This design was run with modified .lib files in place of the original ASAP7 PDK's. Gate delays, capacitances and power were changed (see the excerpt below), so these are not the results of the original ASAP7. The PDK's .lef, .gds and wire RC files are unchanged.

### config.mk
export PLATFORM = asap7
export DESIGN_NAME = maze_serializer
export DESIGN_NICKNAME = d
export VERILOG_FILES = /design/src/rtl/maze_pkg.sv /design/src/rtl/maze_serializer.sv
export SDC_FILE = /design/constraint.sdc
export NUM_CORES = 1
export LEC_CHECK = 0
export BC_NLDM_LIB_FILES = /design/modified/asap7sc7p5t_AO_RVT_FF_nldm_211120.lib /design/modified/asap7sc7p5t_INVBUF_RVT_FF_nldm_220122.lib /design/modified/asap7sc7p5t_OA_RVT_FF_nldm_211120.lib /design/modified/asap7sc7p5t_SIMPLE_RVT_FF_nldm_211120.lib /design/modified/asap7sc7p5t_SEQ_RVT_FF_nldm_220123.lib
export BUFFER_PORTS_ARGS = -buffer_cell BUFx2_ASAP7_75t_R
export CAP_MARGIN = 20
export CORE_MARGIN = 2
export CORE_UTILIZATION = 64
export CORNER = BC
export CTS_BUF_LIST = BUFx16f_ASAP7_75t_R
export DETAILED_ROUTE_END_ITERATION = 8
export GPL_TIMING_DRIVEN = 1
export PLACE_DENSITY = 0.83
export SYNTH_ARGS = -nofsm -noshare
export SYNTH_HDL_FRONTEND = slang
export SYNTH_SLANG_ARGS = --single-unit
### constraint.sdc
# times in ps, capacitances in fF
create_clock -name clk -period 305 [get_ports clk]
set_input_delay 0 -clock clk [delete_from_list [all_inputs] [get_ports clk]]
set_output_delay 0 -clock clk [all_outputs]
set_load 0.5 [all_outputs]
### src/rtl/maze_pkg.sv
// Shared constants, state encoding and helpers for the maze path checker.
package maze_pkg;

   localparam int unsigned MAZE_WIDTH = 17;
   localparam int unsigned MAZE_CELLS = MAZE_WIDTH * MAZE_WIDTH;
   localparam int unsigned MAX_STEPS  = 288;
   localparam int unsigned TIMEOUT    = 4096;
   localparam int unsigned CNT_WIDTH  = 13;
   localparam int unsigned POS_W      = 5;
   localparam int unsigned STEP_W     = 9;
   localparam int unsigned CELL_W     = 9;
   localparam int unsigned ERR_W      = 3;

   localparam logic [POS_W-1:0] POS_LAST = POS_W'(MAZE_WIDTH - 1);

   localparam logic [1:0] DIR_RIGHT = 2'd0;
   localparam logic [1:0] DIR_DOWN  = 2'd1;
   localparam logic [1:0] DIR_LEFT  = 2'd2;
   localparam logic [1:0] DIR_UP    = 2'd3;

   localparam logic [ERR_W-1:0] ERR_NONE       = 3'd0;
   localparam logic [ERR_W-1:0] ERR_TIMEOUT    = 3'd1;
   localparam logic [ERR_W-1:0] ERR_OOB        = 3'd2;
   localparam logic [ERR_W-1:0] ERR_WALL       = 3'd3;
   localparam logic [ERR_W-1:0] ERR_REVISIT    = 3'd4;
   localparam logic [ERR_W-1:0] ERR_NOT_AT_END = 3'd5;
   localparam logic [ERR_W-1:0] ERR_TOO_LONG   = 3'd6;
   localparam logic [ERR_W-1:0] ERR_PROTOCOL   = 3'd7;

   typedef enum logic [2:0] {
      ST_IDLE,
      ST_SEND,
      ST_WAIT,
      ST_CHECK,
      ST_REPORT
   } state_e;

   // Row-major linear index of cell (x,y).
   function automatic logic [CELL_W-1:0] cell_idx(input logic [POS_W-1:0] x,
                                                  input logic [POS_W-1:0] y);
      return CELL_W'(x) * CELL_W'(MAZE_WIDTH) + CELL_W'(y);
   endfunction

endpackage

### src/rtl/maze_serializer.sv
// Maze storage, row loader, bit-serial transmitter and wall lookup.
module maze_serializer
   import maze_pkg::*;
(
   input  logic                  clk,
   input  logic                  rst_n,
   input  logic                  load_en_i,
   input  logic [MAZE_WIDTH-1:0] load_row_i,
   input  logic                  tx_start_i,
   input  logic                  tx_abort_i,
   input  logic [POS_W-1:0]      chk_x_i,
   input  logic [POS_W-1:0]      chk_y_i,
   output logic                  loaded_o,
   output logic                  maze_valid_o,
   output logic                  maze_bit_o,
   output logic                  tx_last_c,
   output logic                  is_open_c
);

   logic [MAZE_WIDTH-1:0] rows_q [MAZE_WIDTH];
   logic [POS_W-1:0]      row_q;
   logic                  loaded_q;
   logic [POS_W-1:0]      tx_x_q;
   logic [POS_W-1:0]      tx_y_q;
   logic                  valid_q;
   logic                  bit_q;
   logic [POS_W-1:0]      tx_x_d;
   logic [POS_W-1:0]      tx_y_d;

   assign loaded_o     = loaded_q;
   assign maze_valid_o = valid_q;
   assign maze_bit_o   = bit_q;

   // Next row-major transmit coordinate and end-of-maze detect.
   always_comb begin
      tx_x_d = tx_x_q;
      tx_y_d = tx_y_q + POS_W'(1);
      if (tx_y_q == POS_LAST) begin
         tx_x_d = tx_x_q + POS_W'(1);
         tx_y_d = '0;
      end
      tx_last_c = valid_q && (tx_x_q == POS_LAST) && (tx_y_q == POS_LAST);
   end

   // Wall lookup for the checker; anything outside the grid reads as wall.
   always_comb begin
      is_open_c = 1'b0;
      if ((chk_x_i <= POS_LAST) && (chk_y_i <= POS_LAST)) begin
         is_open_c = rows_q[chk_x_i][chk_y_i];
      end
   end

   // Row loading and the 289-cycle serial transmit.
   always_ff @(posedge clk or negedge rst_n) begin
      if (!rst_n) begin
         for (int i = 0; i < int'(MAZE_WIDTH); i++) begin
            rows_q[i] <= '0;
         end
         row_q    <= '0;
         loaded_q <= 1'b0;
         tx_x_q   <= '0;
         tx_y_q   <= '0;
         valid_q  <= 1'b0;
         bit_q    <= 1'b0;
      end else begin
         if (load_en_i) begin
            rows_q[row_q] <= load_row_i;
            if (row_q == POS_LAST) begin
               row_q    <= '0;
               loaded_q <= 1'b1;
            end else begin
               row_q <= row_q + POS_W'(1);
            end
         end
         if (tx_start_i) begin
            valid_q <= 1'b1;
            bit_q   <= rows_q[0][0];
            tx_x_q  <= '0;
            tx_y_q  <= '0;
         end else if (valid_q) begin
            if (tx_abort_i || tx_last_c) begin
               valid_q <= 1'b0;
               bit_q   <= 1'b0;
               tx_x_q  <= '0;
               tx_y_q  <= '0;
            end else begin
               tx_x_q <= tx_x_d;
               tx_y_q <= tx_y_d;
               bit_q  <= rows_q[tx_x_d][tx_y_d];
            end
         end
      end
   end

endmodule

### asap7_excerpts/config.mk
# From asap7/config.mk (excerpt)
# The design's config.mk overrides what is set with ?=.
export DONT_USE_CELLS          = *x1p*_ASAP7* *xp*_ASAP7*
export DONT_USE_CELLS          += SDF* ICG*
export PLACE_DENSITY ?= 0.60
export MIN_ROUTING_LAYER       ?= M2
export MIN_CLK_ROUTING_LAYER   ?= M4
export MAX_ROUTING_LAYER       ?= M7
### asap7_excerpts/tech.lef
# From asap7/lef/asap7_tech_1x_201209.lef (excerpt)
LAYER M2
  TYPE ROUTING ;
  DIRECTION HORIZONTAL ;
  WIDTH 0.018 ;
  PITCH 0.045 0.036 ;
END M2
LAYER M3
  TYPE ROUTING ;
  DIRECTION VERTICAL ;
  PITCH 0.036 ;
  WIDTH 0.018 ;
END M3
LAYER M4
  TYPE ROUTING ;
  DIRECTION HORIZONTAL ;
  PITCH 0.048 ;
  WIDTH 0.024 ;
END M4
LAYER M5
  TYPE ROUTING ;
  DIRECTION VERTICAL ;
  PITCH 0.048 ;
  WIDTH 0.024 ;
END M5
LAYER M6
  TYPE ROUTING ;
  DIRECTION HORIZONTAL ;
  PITCH 0.064 ;
  WIDTH 0.032 ;
END M6
LAYER M7
  TYPE ROUTING ;
  DIRECTION VERTICAL ;
  PITCH 0.064 ;
  WIDTH 0.032 ;
  TYPE ROUTING ;
  DIRECTION VERTICAL ;
END M7
# From asap7/lef/asap7sc7p5t_28_R_1x_220121a.lef (excerpt)
SITE asap7sc7p5t
  CLASS CORE ;
  SIZE 0.054 BY 0.270 ;
END asap7sc7p5t
### asap7_excerpts/setRC.tcl
# From asap7/setRC.tcl (excerpt)
# Resistance in kohm and capacitance in fF, per um of wire. Final timing uses extracted values instead.
set_layer_rc -layer M2 -resistance 4.62311E-02 -capacitance 1.84542E-01
set_layer_rc -layer M3 -resistance 3.63251E-02 -capacitance 1.53955E-01
set_layer_rc -layer M4 -resistance 2.03083E-02 -capacitance 1.89434E-01
set_layer_rc -layer M5 -resistance 1.93005E-02 -capacitance 1.71593E-01
set_layer_rc -layer M6 -resistance 1.18619E-02 -capacitance 1.76146E-01
set_layer_rc -layer M7 -resistance 1.25311E-02 -capacitance 1.47030E-01
set_wire_rc -signal -resistance 3.23151E-02 -capacitance 1.73323E-01
set_wire_rc -clock -resistance 5.13971E-02 -capacitance 1.44549E-01
### asap7_excerpts/modified/cells.lib
/* modified .lib: these are not the original PDK's values */
/* An excerpt, not the whole library; the values are the modified ones that the flow read. Cells:
   for some kinds of gate, the type with the most total area after synthesis of run 1. Some cells of
   the worst setup path after synthesis of run 1 are included. Delay tables are given for some arcs
   of that path, cut to the rows and columns near its slews and loads. Where several tables fit an
   arc's edges, the slowest sets its delay; tables that set no delay on this path are left out. The
   other tables are samples, cut to their first index points. Units and nominal conditions, the same
   in each file, are given once. Everything else is left out. */
/* /design/modified/asap7sc7p5t_AO_RVT_FF_nldm_211120.lib (modified) */
library (asap7sc7p5t_AO_RVT_FF_nldm_211120) {
  delay_model : table_lookup;
  capacitive_load_unit (1,ff);
  leakage_power_unit : "1pW";
  time_unit : "1ps";
  voltage_unit : "1V";
  input_threshold_pct_fall : 50;
  input_threshold_pct_rise : 50;
  nom_voltage : 0.77;
  output_threshold_pct_fall : 50;
  output_threshold_pct_rise : 50;
  slew_lower_threshold_pct_fall : 10;
  slew_lower_threshold_pct_rise : 10;
  slew_upper_threshold_pct_fall : 90;
  slew_upper_threshold_pct_rise : 90;
  lu_table_template (delay_template_7x7_x1) {
    variable_1 : input_net_transition;
    variable_2 : total_output_net_capacitance;
  }
  power_lut_template (power_template_7x7_x1) {
    variable_1 : input_transition_time;
    variable_2 : total_output_net_capacitance;
  }
  cell (AO21x1_ASAP7_75t_R) {
    area : 0.08748;
    leakage_power () {
      value : 209.139;
    }
    pin (Y) {
      direction : output;
      function : "(A1 * A2) + (B)";
      max_capacitance : 46.08;
      internal_power () {
        related_pin : "B";
        when : "(!A1 * !A2)";
        rise_power (power_template_7x7_x1) {
          index_1 ("5, 10, 20");
          index_2 ("0.72, 1.44");
          values ( \
            "0.14823, 0.155203", \
            "0.141113, 0.146851", \
            "0.136945, 0.142147" \
          );
        }
      }
    }
    pin (A1) {
      direction : input;
      capacitance : 0.576607;
      rise_capacitance : 0.576607;
      fall_capacitance : 0.568785;
    }
    pin (A2) {
      direction : input;
      capacitance : 0.589781;
      rise_capacitance : 0.589781;
      fall_capacitance : 0.589621;
    }
    pin (B) {
      direction : input;
      capacitance : 0.590051;
      rise_capacitance : 0.582941;
      fall_capacitance : 0.590051;
    }
  }
  cell (AO221x1_ASAP7_75t_R) {
    area : 0.1458;
    pin (Y) {
      direction : output;
      function : "(A1 * A2) + (B1 * B2) + (C)";
      max_capacitance : 46.08;
      timing () {
        related_pin : "B1";
        timing_sense : positive_unate;
        timing_type : combinational;
        when : "(A1 * !A2 * B2 * !C)";
        cell_fall (delay_template_7x7_x1) {
          index_1 ("5, 10");
          index_2 ("0.72, 1.44");
          values ( \
            "18.7539, 21.2837", \
            "19.9722, 22.5007" \
          );
        }
      }
    }
    pin (A1) {
      direction : input;
      capacitance : 0.48769;
      rise_capacitance : 0.480698;
      fall_capacitance : 0.48769;
    }
    pin (A2) {
      direction : input;
      capacitance : 0.455897;
      rise_capacitance : 0.453252;
      fall_capacitance : 0.455897;
    }
    pin (B1) {
      direction : input;
      capacitance : 0.530505;
      rise_capacitance : 0.530492;
      fall_capacitance : 0.530505;
    }
    pin (B2) {
      direction : input;
      capacitance : 0.499955;
      rise_capacitance : 0.499955;
      fall_capacitance : 0.495235;
    }
    pin (C) {
      direction : input;
      capacitance : 0.497003;
      rise_capacitance : 0.48982;
      fall_capacitance : 0.497003;
    }
  }
}
/* /design/modified/asap7sc7p5t_INVBUF_RVT_FF_nldm_220122.lib (modified) */
library (asap7sc7p5t_INVBUF_RVT_FF_nldm_211120) {
  lu_table_template (delay_template_7x7_x1) {
    variable_1 : input_net_transition;
    variable_2 : total_output_net_capacitance;
  }
  cell (BUFx2_ASAP7_75t_R) {
    area : 0.0729;
    leakage_power () {
      value : 118.291;
    }
    pin (Y) {
      direction : output;
      function : "A";
      max_capacitance : 92.16;
    }
    pin (A) {
      direction : input;
      capacitance : 0.444322;
      rise_capacitance : 0.444322;
      fall_capacitance : 0.444064;
    }
  }
  cell (BUFx3_ASAP7_75t_R) {
    area : 0.08748;
    pin (Y) {
      direction : output;
      function : "A";
      max_capacitance : 92.16;
      timing () {
        related_pin : "A";
        timing_sense : positive_unate;
        timing_type : combinational;
        cell_fall (delay_template_7x7_x1) {
          index_1 ("20, 40");
          index_2 ("1.44, 2.88, 5.76, 11.52");
          values ( \
            "13.3301, 14.6002, 16.7448, 20.5466", \
            "16.951, 18.3229, 20.5626, 24.4392" \
          );
        }
      }
    }
    pin (A) {
      direction : input;
      capacitance : 0.534005;
      rise_capacitance : 0.533892;
      fall_capacitance : 0.534005;
    }
  }
  cell (INVx1_ASAP7_75t_R) {
    area : 0.04374;
    leakage_power () {
      value : 73.3864;
    }
    pin (Y) {
      direction : output;
      function : "!A";
      max_capacitance : 46.08;
      timing () {
        related_pin : "A";
        timing_sense : negative_unate;
        timing_type : combinational;
        cell_rise (delay_template_7x7_x1) {
          index_1 ("5, 10, 20");
          index_2 ("0.72, 1.44");
          values ( \
            "3.80956, 5.2581", \
            "4.89367, 6.49158", \
            "6.42789, 8.5504" \
          );
        }
      }
    }
    pin (A) {
      direction : input;
      capacitance : 0.546973;
      rise_capacitance : 0.546942;
      fall_capacitance : 0.546973;
    }
  }
}
/* /design/modified/asap7sc7p5t_OA_RVT_FF_nldm_211120.lib (modified) */
library (asap7sc7p5t_OA_RVT_FF_nldm_211120) {
  lu_table_template (delay_template_7x7_x1) {
    variable_1 : input_net_transition;
    variable_2 : total_output_net_capacitance;
  }
  cell (OA211x2_ASAP7_75t_R) {
    area : 0.11664;
    leakage_power () {
      value : 304.34;
    }
    pin (Y) {
      direction : output;
      function : "(A1 * B * C) + (A2 * B * C)";
      max_capacitance : 92.16;
    }
    pin (A1) {
      direction : input;
      capacitance : 0.530343;
      rise_capacitance : 0.525906;
      fall_capacitance : 0.530343;
    }
    pin (A2) {
      direction : input;
      capacitance : 0.559011;
      rise_capacitance : 0.558666;
      fall_capacitance : 0.559011;
    }
    pin (B) {
      direction : input;
      capacitance : 0.428277;
      rise_capacitance : 0.428277;
      fall_capacitance : 0.421685;
    }
    pin (C) {
      direction : input;
      capacitance : 0.438316;
      rise_capacitance : 0.438316;
      fall_capacitance : 0.430359;
    }
  }
  cell (OA31x2_ASAP7_75t_R) {
    area : 0.2187;
    pin (Y) {
      direction : output;
      function : "(A1 * B1) + (A2 * B1) + (A3 * B1)";
      max_capacitance : 92.16;
      timing () {
        related_pin : "A1";
        timing_sense : positive_unate;
        timing_type : combinational;
        cell_rise (delay_template_7x7_x1) {
          index_1 ("5, 10, 20");
          index_2 ("1.44, 2.88");
          values ( \
            "21.6826, 24.5572", \
            "23.0468, 25.9316", \
            "26.0948, 28.9657" \
          );
        }
      }
    }
    pin (A1) {
      direction : input;
      capacitance : 0.957322;
      rise_capacitance : 0.939556;
      fall_capacitance : 0.957322;
    }
    pin (A2) {
      direction : input;
      capacitance : 0.961543;
      rise_capacitance : 0.945949;
      fall_capacitance : 0.961543;
    }
    pin (A3) {
      direction : input;
      capacitance : 1.13552;
      rise_capacitance : 1.13552;
      fall_capacitance : 1.13396;
    }
    pin (B1) {
      direction : input;
      capacitance : 0.545041;
      rise_capacitance : 0.545041;
      fall_capacitance : 0.537667;
    }
  }
}
/* /design/modified/asap7sc7p5t_SIMPLE_RVT_FF_nldm_211120.lib (modified) */
library (asap7sc7p5t_SIMPLE_RVT_FF_nldm_250407) {
  lu_table_template (delay_template_7x7) {
    variable_1 : input_net_transition;
    variable_2 : total_output_net_capacitance;
  }
  power_lut_template (power_template_7x7) {
    variable_1 : input_transition_time;
    variable_2 : total_output_net_capacitance;
  }
  cell (AND3x1_ASAP7_75t_R) {
    area : 0.08748;
    cell_leakage_power : 119.937;
    leakage_power () {
      value : 119.937;
    }
    pin (Y) {
      direction : output;
      function : "(A * B * C)";
      max_capacitance : 46.08;
    }
    pin (A) {
      direction : input;
      capacitance : 0.633722;
      rise_capacitance : 0.632849;
      fall_capacitance : 0.633722;
    }
    pin (B) {
      direction : input;
      capacitance : 0.594074;
      rise_capacitance : 0.594074;
      fall_capacitance : 0.583238;
    }
    pin (C) {
      direction : input;
      capacitance : 0.626054;
      rise_capacitance : 0.626054;
      fall_capacitance : 0.614474;
    }
  }
  cell (AND3x2_ASAP7_75t_R) {
    area : 0.10206;
    pin (Y) {
      direction : output;
      function : "(A * B * C)";
      max_capacitance : 92.16;
      timing () {
        related_pin : "A";
        timing_sense : positive_unate;
        timing_type : combinational;
        cell_rise (delay_template_7x7) {
          index_1 ("5, 10, 20");
          index_2 ("2.88, 5.76, 11.52");
          values ( \
            "16.1303, 19.5827, 25.565", \
            "17.0487, 20.4968, 26.4726", \
            "19.011, 22.453, 28.4404" \
          );
        }
      }
    }
    pin (A) {
      direction : input;
      capacitance : 0.634502;
      rise_capacitance : 0.633667;
      fall_capacitance : 0.634502;
    }
    pin (B) {
      direction : input;
      capacitance : 0.593965;
      rise_capacitance : 0.593965;
      fall_capacitance : 0.58331;
    }
    pin (C) {
      direction : input;
      capacitance : 0.626152;
      rise_capacitance : 0.626152;
      fall_capacitance : 0.614666;
    }
  }
  cell (NAND2x1_ASAP7_75t_R) {
    area : 0.08748;
    cell_leakage_power : 111.725;
    leakage_power () {
      value : 111.725;
    }
    pin (Y) {
      direction : output;
      function : "(!A) + (!B)";
      max_capacitance : 46.08;
      timing () {
        related_pin : "A";
        timing_sense : negative_unate;
        timing_type : combinational;
        cell_rise (delay_template_7x7) {
          index_1 ("5, 10, 20");
          index_2 ("0.72, 1.44, 2.88");
          values ( \
            "7.13454, 8.97662, 12.5574", \
            "8.64246, 10.4955, 14.1007", \
            "11.3108, 13.5156, 17.2629" \
          );
        }
      }
    }
    pin (A) {
      direction : input;
      capacitance : 0.884764;
      rise_capacitance : 0.884764;
      fall_capacitance : 0.857154;
    }
    pin (B) {
      direction : input;
      capacitance : 0.886051;
      rise_capacitance : 0.884731;
      fall_capacitance : 0.886051;
    }
  }
  cell (NOR2x1_ASAP7_75t_R) {
    area : 0.08748;
    cell_leakage_power : 129.362;
    leakage_power () {
      value : 129.362;
    }
    pin (Y) {
      direction : output;
      function : "(!A * !B)";
      max_capacitance : 46.08;
      timing () {
        related_pin : "A";
        timing_sense : negative_unate;
        timing_type : combinational;
        cell_rise (delay_template_7x7) {
          index_1 ("5, 10");
          index_2 ("0.72, 1.44");
          values ( \
            "4.94239, 6.31843", \
            "5.83015, 7.25011" \
          );
        }
      }
      internal_power () {
        related_pin : "B";
        rise_power (power_template_7x7) {
          index_1 ("5, 10");
          index_2 ("0.72, 1.44, 2.88");
          values ( \
            "0.559466, 0.572395, 0.582794", \
            "0.545091, 0.555813, 0.569943" \
          );
        }
      }
    }
    pin (A) {
      direction : input;
      capacitance : 0.81708;
      rise_capacitance : 0.789563;
      fall_capacitance : 0.81708;
    }
    pin (B) {
      direction : input;
      capacitance : 0.828143;
      rise_capacitance : 0.828143;
      fall_capacitance : 0.826673;
    }
  }
  cell (OR3x1_ASAP7_75t_R) {
    area : 0.08748;
    cell_leakage_power : 188.569;
    leakage_power () {
      value : 188.569;
    }
    pin (Y) {
      direction : output;
      function : "(A) + (B) + (C)";
      max_capacitance : 46.08;
    }
    pin (A) {
      direction : input;
      capacitance : 0.503345;
      rise_capacitance : 0.503345;
      fall_capacitance : 0.5024;
    }
    pin (B) {
      direction : input;
      capacitance : 0.472154;
      rise_capacitance : 0.463124;
      fall_capacitance : 0.472154;
    }
    pin (C) {
      direction : input;
      capacitance : 0.497626;
      rise_capacitance : 0.487536;
      fall_capacitance : 0.497626;
    }
  }
  cell (OR5x1_ASAP7_75t_R) {
    area : 0.11664;
    pin (Y) {
      direction : output;
      function : "(A) + (B) + (C) + (D) + (E)";
      max_capacitance : 46.08;
      timing () {
        related_pin : "C";
        timing_sense : positive_unate;
        timing_type : combinational;
        cell_fall (delay_template_7x7) {
          index_1 ("5, 10, 20");
          index_2 ("0.72, 1.44, 2.88");
          values ( \
            "17.2458, 19.0903, 22.0802", \
            "17.7941, 19.6375, 22.6255", \
            "18.835, 20.6768, 23.6634" \
          );
        }
      }
    }
    pin (A) {
      direction : input;
      capacitance : 0.436852;
      rise_capacitance : 0.436852;
      fall_capacitance : 0.435386;
    }
    pin (B) {
      direction : input;
      capacitance : 0.402308;
      rise_capacitance : 0.393535;
      fall_capacitance : 0.402308;
    }
    pin (C) {
      direction : input;
      capacitance : 0.400765;
      rise_capacitance : 0.391566;
      fall_capacitance : 0.400765;
    }
    pin (D) {
      direction : input;
      capacitance : 0.401078;
      rise_capacitance : 0.391164;
      fall_capacitance : 0.401078;
    }
    pin (E) {
      direction : input;
      capacitance : 0.43247;
      rise_capacitance : 0.421925;
      fall_capacitance : 0.43247;
    }
  }
  cell (TIEHIx1_ASAP7_75t_R) {
    area : 0.04374;
    cell_leakage_power : 1.79888;
    leakage_power () {
      value : 1.79888;
    }
    pin (H) {
      direction : output;
      function : "1";
    }
  }
  cell (XNOR2x1_ASAP7_75t_R) {
    area : 0.17496;
    pin (Y) {
      direction : output;
      function : "(A * B) + (!A * !B)";
      max_capacitance : 46.08;
      timing () {
        related_pin : "B";
        timing_sense : non_unate;
        timing_type : combinational;
        cell_fall (delay_template_7x7) {
          index_1 ("5, 10");
          index_2 ("1.44, 2.88, 5.76, 11.52");
          values ( \
            "8.02346, 11.026, 16.8671, 28.3981", \
            "8.93928, 11.9616, 17.8361, 29.3912" \
          );
        }
      }
    }
    pin (A) {
      direction : input;
      capacitance : 1.54672;
      rise_capacitance : 1.50565;
      fall_capacitance : 1.54672;
    }
    pin (B) {
      direction : input;
      capacitance : 1.5633;
      rise_capacitance : 1.55015;
      fall_capacitance : 1.5633;
    }
  }
  cell (XNOR2x2_ASAP7_75t_R) {
    area : 0.16038;
    cell_leakage_power : 259.333;
    leakage_power () {
      value : 259.333;
    }
    pin (Y) {
      direction : output;
      function : "(A * B) + (!A * !B)";
      max_capacitance : 92.16;
    }
    pin (A) {
      direction : input;
      capacitance : 0.995661;
      rise_capacitance : 0.989764;
      fall_capacitance : 0.995661;
    }
    pin (B) {
      direction : input;
      capacitance : 0.933193;
      rise_capacitance : 0.933193;
      fall_capacitance : 0.84476;
    }
  }
}
/* /design/modified/asap7sc7p5t_SEQ_RVT_FF_nldm_220123.lib (modified) */
library (asap7sc7p5t_SEQ_RVT_FF_nldm_220123) {
  lu_table_template (delay_template_7x7) {
    variable_1 : input_net_transition;
    variable_2 : total_output_net_capacitance;
  }
  power_lut_template (passive_power_template_7x1) {
    variable_1 : input_transition_time;
  }
  cell (DFFASRHQNx1_ASAP7_75t_R) {
    area : 0.37908;
    leakage_power () {
      value : 348.928;
    }
    pin (QN) {
      direction : output;
      function : "IQN";
      max_capacitance : 46.08;
      timing () {
        related_pin : "CLK";
        timing_sense : non_unate;
        timing_type : rising_edge;
        cell_rise (delay_template_7x7) {
          index_1 ("5, 10, 20");
          index_2 ("0.72, 1.44");
          values ( \
            "21.7969, 23.8807", \
            "22.6908, 24.7806", \
            "24.2884, 26.3784" \
          );
        }
      }
    }
    pin (CLK) {
      direction : input;
      capacitance : 0.377364;
      rise_capacitance : 0.377364;
      fall_capacitance : 0.377219;
      internal_power () {
        when : "(!D * !RESETN * !SETN * !QN)";
        rise_power (passive_power_template_7x1) {
          index_1 ("5, 10, 20");
          values ( \
            "0.284325, 0.280211, 0.276226" \
          );
        }
      }
    }
    pin (D) {
      direction : input;
      capacitance : 0.467572;
      rise_capacitance : 0.467572;
      fall_capacitance : 0.465383;
    }
    pin (RESETN) {
      direction : input;
      capacitance : 0.602182;
      rise_capacitance : 0.602182;
      fall_capacitance : 0.600227;
    }
    pin (SETN) {
      direction : input;
      capacitance : 0.873345;
      rise_capacitance : 0.871582;
      fall_capacitance : 0.873345;
    }
    ff (IQN,IQNN) {
      clear : "!SETN";
      clocked_on : "CLK";
      next_state : "!D";
      preset : "!RESETN";
    }
  }
}
# results with the modified .lib
The excerpt's cells in the synthesized netlist of run 1
{"cell": "DFFASRHQNx1", "n": 307, "area_um2": 116.378}
{"cell": "AO21x1", "n": 355, "area_um2": 31.055}
{"cell": "NOR2x1", "n": 237, "area_um2": 20.733}
{"cell": "OA211x2", "n": 164, "area_um2": 19.129}
{"cell": "NAND2x1", "n": 215, "area_um2": 18.808}
{"cell": "BUFx2", "n": 219, "area_um2": 15.965}
{"cell": "AND3x1", "n": 168, "area_um2": 14.697}
{"cell": "OR3x1", "n": 102, "area_um2": 8.923}
{"cell": "INVx1", "n": 153, "area_um2": 6.692}
{"cell": "AO221x1", "n": 17, "area_um2": 2.479}
{"cell": "BUFx3", "n": 14, "area_um2": 1.225}
{"cell": "XNOR2x2", "n": 6, "area_um2": 0.962}
{"cell": "OR5x1", "n": 8, "area_um2": 0.933}
{"cell": "OA31x2", "n": 3, "area_um2": 0.656}
{"cell": "XNOR2x1", "n": 2, "area_um2": 0.350}
{"cell": "AND3x2", "n": 1, "area_um2": 0.102}
{"cell": "TIEHIx1", "n": 1, "area_um2": 0.044}
{"cell": "other types (24)", "n": 305, "area_um2": 34.132}
{"cell": "all cells", "n": 2277, "area_um2": 293.262}

Cell delays on the worst setup path before layout of run 1
OpenSTA, ideal clock, no wires.
{"block": "synth_launch", "kind": "register to register", "launch_clock_arrival_ps": 0.0}
{"cell": "DFFASRHQNx1", "arc": "CLK to QN", "edge_in_out": "rise to rise", "input_slew_ps": 0.0, "fanout": 1, "output_load_fF": 1.03, "arc_delay_ps": 21.8}
{"cell": "BUFx6f", "arc": "A to Y", "edge_in_out": "rise to rise", "input_slew_ps": 9.2, "fanout": 10, "output_load_fF": 8.47, "arc_delay_ps": 12.3}
{"cell": "AND3x2", "arc": "A to Y", "edge_in_out": "rise to rise", "input_slew_ps": 9.4, "fanout": 6, "output_load_fF": 3.99, "arc_delay_ps": 18.3}
{"cell": "AND4x2", "arc": "D to Y", "edge_in_out": "rise to rise", "input_slew_ps": 12.8, "fanout": 2, "output_load_fF": 2.08, "arc_delay_ps": 20.4}
{"cell": "XNOR2x1", "arc": "B to Y", "edge_in_out": "rise to fall", "input_slew_ps": 9.9, "fanout": 7, "output_load_fF": 3.35, "arc_delay_ps": 12.9}
{"cell": "BUFx3", "arc": "A to Y", "edge_in_out": "fall to fall", "input_slew_ps": 20.1, "fanout": 10, "output_load_fF": 4.42, "arc_delay_ps": 15.8}
{"cell": "OA211x2", "arc": "C to Y", "edge_in_out": "fall to fall", "input_slew_ps": 8.6, "fanout": 1, "output_load_fF": 0.40, "arc_delay_ps": 26.9}
{"cell": "OR5x1", "arc": "C to Y", "edge_in_out": "fall to fall", "input_slew_ps": 8.9, "fanout": 1, "output_load_fF": 0.53, "arc_delay_ps": 17.2}
{"cell": "AO221x1", "arc": "B1 to Y", "edge_in_out": "fall to fall", "input_slew_ps": 6.0, "fanout": 1, "output_load_fF": 0.43, "arc_delay_ps": 18.0}
{"cell": "OA211x2", "arc": "C to Y", "edge_in_out": "fall to fall", "input_slew_ps": 7.3, "fanout": 1, "output_load_fF": 0.84, "arc_delay_ps": 27.4}
{"cell": "AO211x2", "arc": "B to Y", "edge_in_out": "fall to fall", "input_slew_ps": 10.0, "fanout": 1, "output_load_fF": 1.15, "arc_delay_ps": 17.4}
{"cell": "AOI21x1", "arc": "A1 to Y", "edge_in_out": "fall to rise", "input_slew_ps": 6.9, "fanout": 1, "output_load_fF": 0.94, "arc_delay_ps": 7.9}
{"cell": "OA31x2", "arc": "A1 to Y", "edge_in_out": "rise to rise", "input_slew_ps": 11.8, "fanout": 1, "output_load_fF": 0.47, "arc_delay_ps": 21.7}
{"block": "synth_path_end", "t_arrival_ps": 237.9, "required_ps": 296.3, "setup_slack_ps": 58.4}

# results with the modified .lib
==> impl_metrics.yaml, run 1 <==
synth:
  synth.distinct_cells: 41
  ys_ff_latch: 307
  synthCells: 2277
  synthTopCellsByArea: "DFFASRHQNx1 (40%), AO21x1 (11%), NOR2x1 (7.1%), OA211x2 (6.5%), NAND2x1 (6.4%)"
  ys_warn_count: 1
  yosysTopAreaCell: "DFFASRHQNx1"
  synth_seq_area_share_pct: 39.7
  avgSynthCellArea_um2: 0.129
  synthTopCellsByCount: "AO21x1 (355), DFFASRHQNx1 (307), NOR2x1 (237)"
  synth_most_common_cell: "AO21x1"
  syn_area_um2: 293
  async_flop_share_pct: 100
  synth_flop_cell: "DFFASRHQNx1"
  yosys.area.top_type_share_pct: 39.7
floorplan:
  num_rows: 78
  fp.dieW_um: 25.4
  core_area_um2: 449
  ios: 37
  dieArea_um2: 645
  start_util_pct: 65.3
  die_height_um: 25.4
clock_tree:
  clock-root-buffer: "BUFx16f"
  cts_buffers: 19
  clockBufferDepth: 3
  h-tree-depth: 1
  clock_latency_ps: 43
  ctsResizeCount: 0
  cts_tree: "built"
  path_clk_slew_ps: 13
  clock_sinks: 307
finish:
  syn2layout_area_growth_pct: 7.31
  drive_above_1_share_pct: 21.5
  num_antenna_cells: 0
  finalNetCount: 2569
  fin_area_um2: 315
setup_path:
  cp-start-kind: "flop"
  required_ps: 342
  critical_path.cell_chain: "NAND3x2 > OR4x1 > BUFx6f > BUFx3 > AO21x1 > AO32x1 > OA21x2 > OA33x2 > AO21x1 > AND3x1 > OA31x2"
  cp-end-kind: "flop"
  max_stage_delay_ps: 36
  slowest_stage: "DFFASRHQNx1"
  critical_path.max_fanout: 40
  cp_common_cell: "AO21x1"
  critPathKind: "flop to flop"
  crit_arrival_ps: 332
pwr:
  power_switching_mw: 2.34
  netSwitchingFraction_pct: 33.7
  clkPwrFrac_pct: 14.9
  sequentialPowerShare_pct: 43.2
  p_int_mw: 4.61
  p_leak_nw: 348
  vdd_drop_max_mv: 11.4
  powerDensity_nw_per_um2: 22100
  power_frac_comb_pct: 41.9
global_routing:
  grt_pass1_vias: 20064
  grt_overflow: 0
  grt_pass1_wl_um: 11700
  track_usage_pct: 14.2
  grt_max_degree: 84
worst_hold_path:
  hold_class: "input port to flop"
drt:
  dr.max_layer_used: "M6"
  drc: 0
  route.m4.wl_um: 1570
  antenna_left: 0
  drt_wl_total_um: 7960
  wl_m2_um: 2270
  first_iter_violations: 952
  num_vias: 23838
  wl_m3_um: 3860
  wl_per_cell_um: 2.94
  dr.pass1.iters: 5
  vias_per_cell: 8.81
place:
  gp_congestion: 0.677
  post-place-ws_ps: 22.9
  hpwlAfterDp_um: 5270
  io_buffers: 36
  place_area_um2: 303
timing:
  drv_slew: 0
  fin_hold_ws_ps: 4.47
  finClkSkew_ps: 5.43
  rsz0062_at_grt: "false"
  period_share_pct: 96.7
  min_period_ps: 295
  setup_ws_ps: 10.0
  setup_viol: 0
  slew_headroom_pct: 45.8
  max_freq_ghz: 3.39
  hold_violations: 0
  worst_pin_slew_ps: 173
  setup_tns_ps: 0
flow_run:
  cap_violations: 0
outcome:
  status: "completed"
-- kinds of logic (layout without fill, tap and decap cells) --
group	count (synthesis)	in the layout	synth area share, %
AO/OA/AOI/OAI	763	763	26.9
other	1	307	0.0149
flip-flops	307	307	39.7
AND/OR/NAND/NOR	800	800	24.3
buffers and inverters	394	360	8.49
XOR/XNOR	12	12	0.666
-- per-layer routing --
layer  track usage, %  up-vias
M5               2.35       12
M7                  0        -
M2               33.7    12631
M6                  0        0
M1                  -     8067
M3               29.3     2857
M4               4.21      271
-- area by class of cell --
cell class              instances  area [um^2]
multi-input cells            1575          152
inverters                     154         6.75
tie cells                     307         13.4
clock buffers                  19         6.09
clock inverters                14        0.948
fillers                      2294          135
flip-flops and latches        307          116
repair buffers                173         14.6
well taps                     156         4.55
-- flip-flops by register name, indices dropped and copies added (netlist names) --
name and flops:
tx_x_q 5, maze_valid_o 1, tx_y_q 5, rows_q 289, maze_bit_o 1, loaded_o 1
row_q 5
-- what timing repair did --
item | CTS | global route
setup buffers | 0 | 0
hold endpoints to repair | 361 | 0
hold buffers | 66 | 0
-- cell usage in the layout, fill, tap and decap left out, types with 10 or more instances in the layout --
cell type	n
AO21x1	355
DFFASRHQNx1	307
TIEHIx1	307
NOR2x1	237
NAND2x1	215
AND3x1	168
OA211x2	164
INVx1	157
OA21x2	112
OR3x1	102
BUFx2	100
BUFx3	56
AO32x1	42
OAI21x1	36
AND2x2	35
BUFx16f	19
AO221x1	17
BUFx6f	16
AOI21x1	12
OAI22x1	11
OR2x2	10
-- power groups by stage --
stage / Sequential, mW / Combinational, mW / Clock [mW]
floorplan: 2.82 / 2.64 / 0
global placement: 2.98 / 2.80 / 0
detailed placement: 2.99 / 2.85 / 0
CTS: 2.98 / 2.88 / 1.03
global route: 3.03 / 3.02 / 1.07
finish: 3.00 / 2.92 / 1.04
-- worst max-delay path, delay by kind of cell (launching register included) --
kind | cells | cell delay, ps
AO/OA/AOI/OAI | 6 | 130
AND/OR/NAND/NOR | 3 | 47
buffers and inverters | 2 | 48
flip-flops | 1 | 36
-- path summary, 6_finish.rpt --
kind	start	endpoint	slack (ps)	cells past startpoint
hold / removal	load_row_i[1]	rows_q[222]	4	4
min in group asynchronous	rst_n	rows_q[247]	5	5
hold reg to reg	loaded_o	loaded_o	28	2
setup reg to reg	tx_y_q[2]	maze_bit_o	10	11
setup / recovery	tx_y_q[2]	maze_bit_o	10	11
max in group asynchronous	rst_n	rows_q[138]	242	5
-- through the flow --
stage	utilization (%)	total power, mW	std cells
2_1_floorplan	-	5.46	2583
3_3_place_gp	67.4	5.78	2606
3_5_place_dp	67.4	5.83	2606
4_1_cts	70.1	6.89	2705
5_1_grt	70.1	7.12	2705
6_report	70.1	6.95	2705
Note: power is estimated with default switching activity, not from simulation.
==> inputs of run 2 (changes only) <==
- CORE_UTILIZATION: 64 -> 60
- PLACE_DENSITY: 0.83 -> 0.79
# results with the modified .lib
==> impl_metrics.yaml, run 2 (same netlist as run 1, synthesis figures left out) <==
finish:
  stdcell_count: 2708
  register_area_um2: 116
  layout_commonest_cell: "AO21x1"
  final_cell_mix: "AO21x1 (355), DFFASRHQNx1 (307), TIEHIx1 (307), NOR2x1 (237), NAND2x1 (215)"
  top_register: "rows_q"
  finalNetCount: 2566
  drive_above_1_share_pct: 21.2
  nFillCells: 2489
  syn2layout_area_growth_pct: 7.32
  multi_input_area_um2: 152
  num_antenna_cells: 0
  largest_reg_flops: 289
floorplan:
  fp.dieW_um: 26.1
  num_rows: 81
  core_area_um2: 482
  dieArea_um2: 682
  die_height_um: 26.1
  start_util_pct: 60.9
  ios: 37
pwr:
  sequentialPowerShare_pct: 42.9
  power_frac_comb_pct: 41.9
  clkPwrFrac_pct: 15.1
  p_int_mw: 4.63
  p_leak_nw: 347
  powerDensity_nw_per_um2: 22200
  vdd_drop_max_mv: 12.6
  netSwitchingFraction_pct: 33.6
  power_switching_mw: 2.34
global_routing:
  grt_max_degree: 61
  grt_pass1_vias: 20433
  grt_overflow: 0
  track_usage_pct: 13.8
  grt_pass1_wl_um: 11900
drt:
  route.m4.wl_um: 1470
  dr.pass1.iters: 5
  drt_wl_total_um: 8050
  wl_m3_um: 3980
  first_iter_violations: 1014
  wl_m2_um: 2370
  num_vias: 23786
  vias_per_cell: 8.78
  drc: 0
  antenna_left: 0
  wl_per_cell_um: 2.97
setup_path:
  cp-start-kind: "flop"
  required_ps: 340
  crit_start: "tx_y_q[1]"
  cp-end-kind: "flop"
  r2r-start: "tx_y_q[1]"
  critPathKind: "flop to flop"
  critical_path.max_fanout: 20
  crit_arrival_ps: 332
worst_hold_path:
  hold_class: "input port to flop"
  worstHoldStart: "load_en_i"
place:
  post-place-ws_ps: 15.9
  io_buffers: 36
  dpl.cell_count: 2610
  hpwlAfterDp_um: 5300
  gp_congestion: 0.643
timing:
  slew_headroom_pct: 44.4
  min_period_ps: 298
  setup_viol: 0
  setup_ws_ps: 7.29
  worst_pin_slew_ps: 178
  max_freq_ghz: 3.36
  drv_slew: 0
  setup_tns_ps: 0
  period_share_pct: 97.6
  hold_violations: 0
  rsz0062_at_grt: "false"
  finClkSkew_ps: 5.04
clock_tree:
  clockBufferDepth: 3
  cts_buffers: 19
  cts_tree: "built"
  ctsResizeCount: 0
  clock-root-buffer: "BUFx16f"
  clock_sinks: 307
  clock_latency_ps: 45
  h-tree-depth: 1
  path_clk_slew_ps: 10
flow_run:
  cap_violations: 0
outcome:
  status: "completed"
-- run 2: power by group through the flow --
| stage | clock network, mW | registers (mW) | logic [mW] |
|---|---|---|---|
| 3_3_place_gp | 0 | 2.98 | 2.82 |
| 4_1_cts | 1.05 | 2.98 | 2.89 |
| 6_report | 1.06 | 3.00 | 2.93 |
| 3_5_place_dp | 0 | 2.98 | 2.86 |
| 5_1_grt | 1.10 | 3.03 | 3.04 |
| 2_1_floorplan | 0 | 2.82 | 2.64 |
-- run 2: worst max-delay path: stages, from the launching register on --
cell and delay [ps]:
DFFASRHQNx1 40, AND3x2 24, AND4x2 21, XNOR2x1 33, OA211x2 47, OR5x1 19
AO221x1 21, OA211x2 29, AO211x2 18, AOI21x1 9, OA31x2 22
-- run 2: timing repair --
item / in CTS / in global routing
endpoints found under the hold margin: 362 / 0
setup buffers: 0 / 0
hold buffers: 65 / 0
-- run 2: routing by layer --
metal | GRT usage, % | vias up | part of all wire [%]
M7 | 0 | - | 0
M6 | 0 | 0 | 0
M3 | 28.5 | 2590 | 49
M2 | 32.4 | 12931 | 29
M5 | 2.37 | 0 | 2.8
M1 | - | 8061 | -
M4 | 4.12 | 204 | 18
-- run 2: worst paths after layout --
check | end | slack, ps | depth (start not counted)
setup / recovery | maze_bit_o | 7 | 10
min in group asynchronous | rows_q[75] | 5 | 4
max in group asynchronous | rows_q[182] | 223 | 5
setup reg to reg | maze_bit_o | 7 | 10
hold / removal | row_q[1] | 3 | 6
hold reg to reg | loaded_o | 27 | 2
-- run 2: through the flow --
stage	hold WS, ps	power (mW)	area, um^2	util, %
global placement	14.6	5.80	303	62.8
CTS	0.109	6.92	315	65.3
detailed placement	14.4	5.84	303	62.8
global route	2.06	7.16	315	65.3
floorplan	-9.97	5.46	307	-
finish	3.20	6.98	315	65.3
-- run 2: final cells by class --
cell class / instances / area share (%)
Tap cell: 162 / 1.50
Inverter: 154 / 2.14
Sequential cell: 307 / 37.0
Multi-Input combinational cell: 1575 / 48.3
Tie cell: 307 / 4.27
Clock buffer: 20 / 2.04
Clock inverter: 13 / 0.320
Timing Repair Buffer: 170 / 4.48
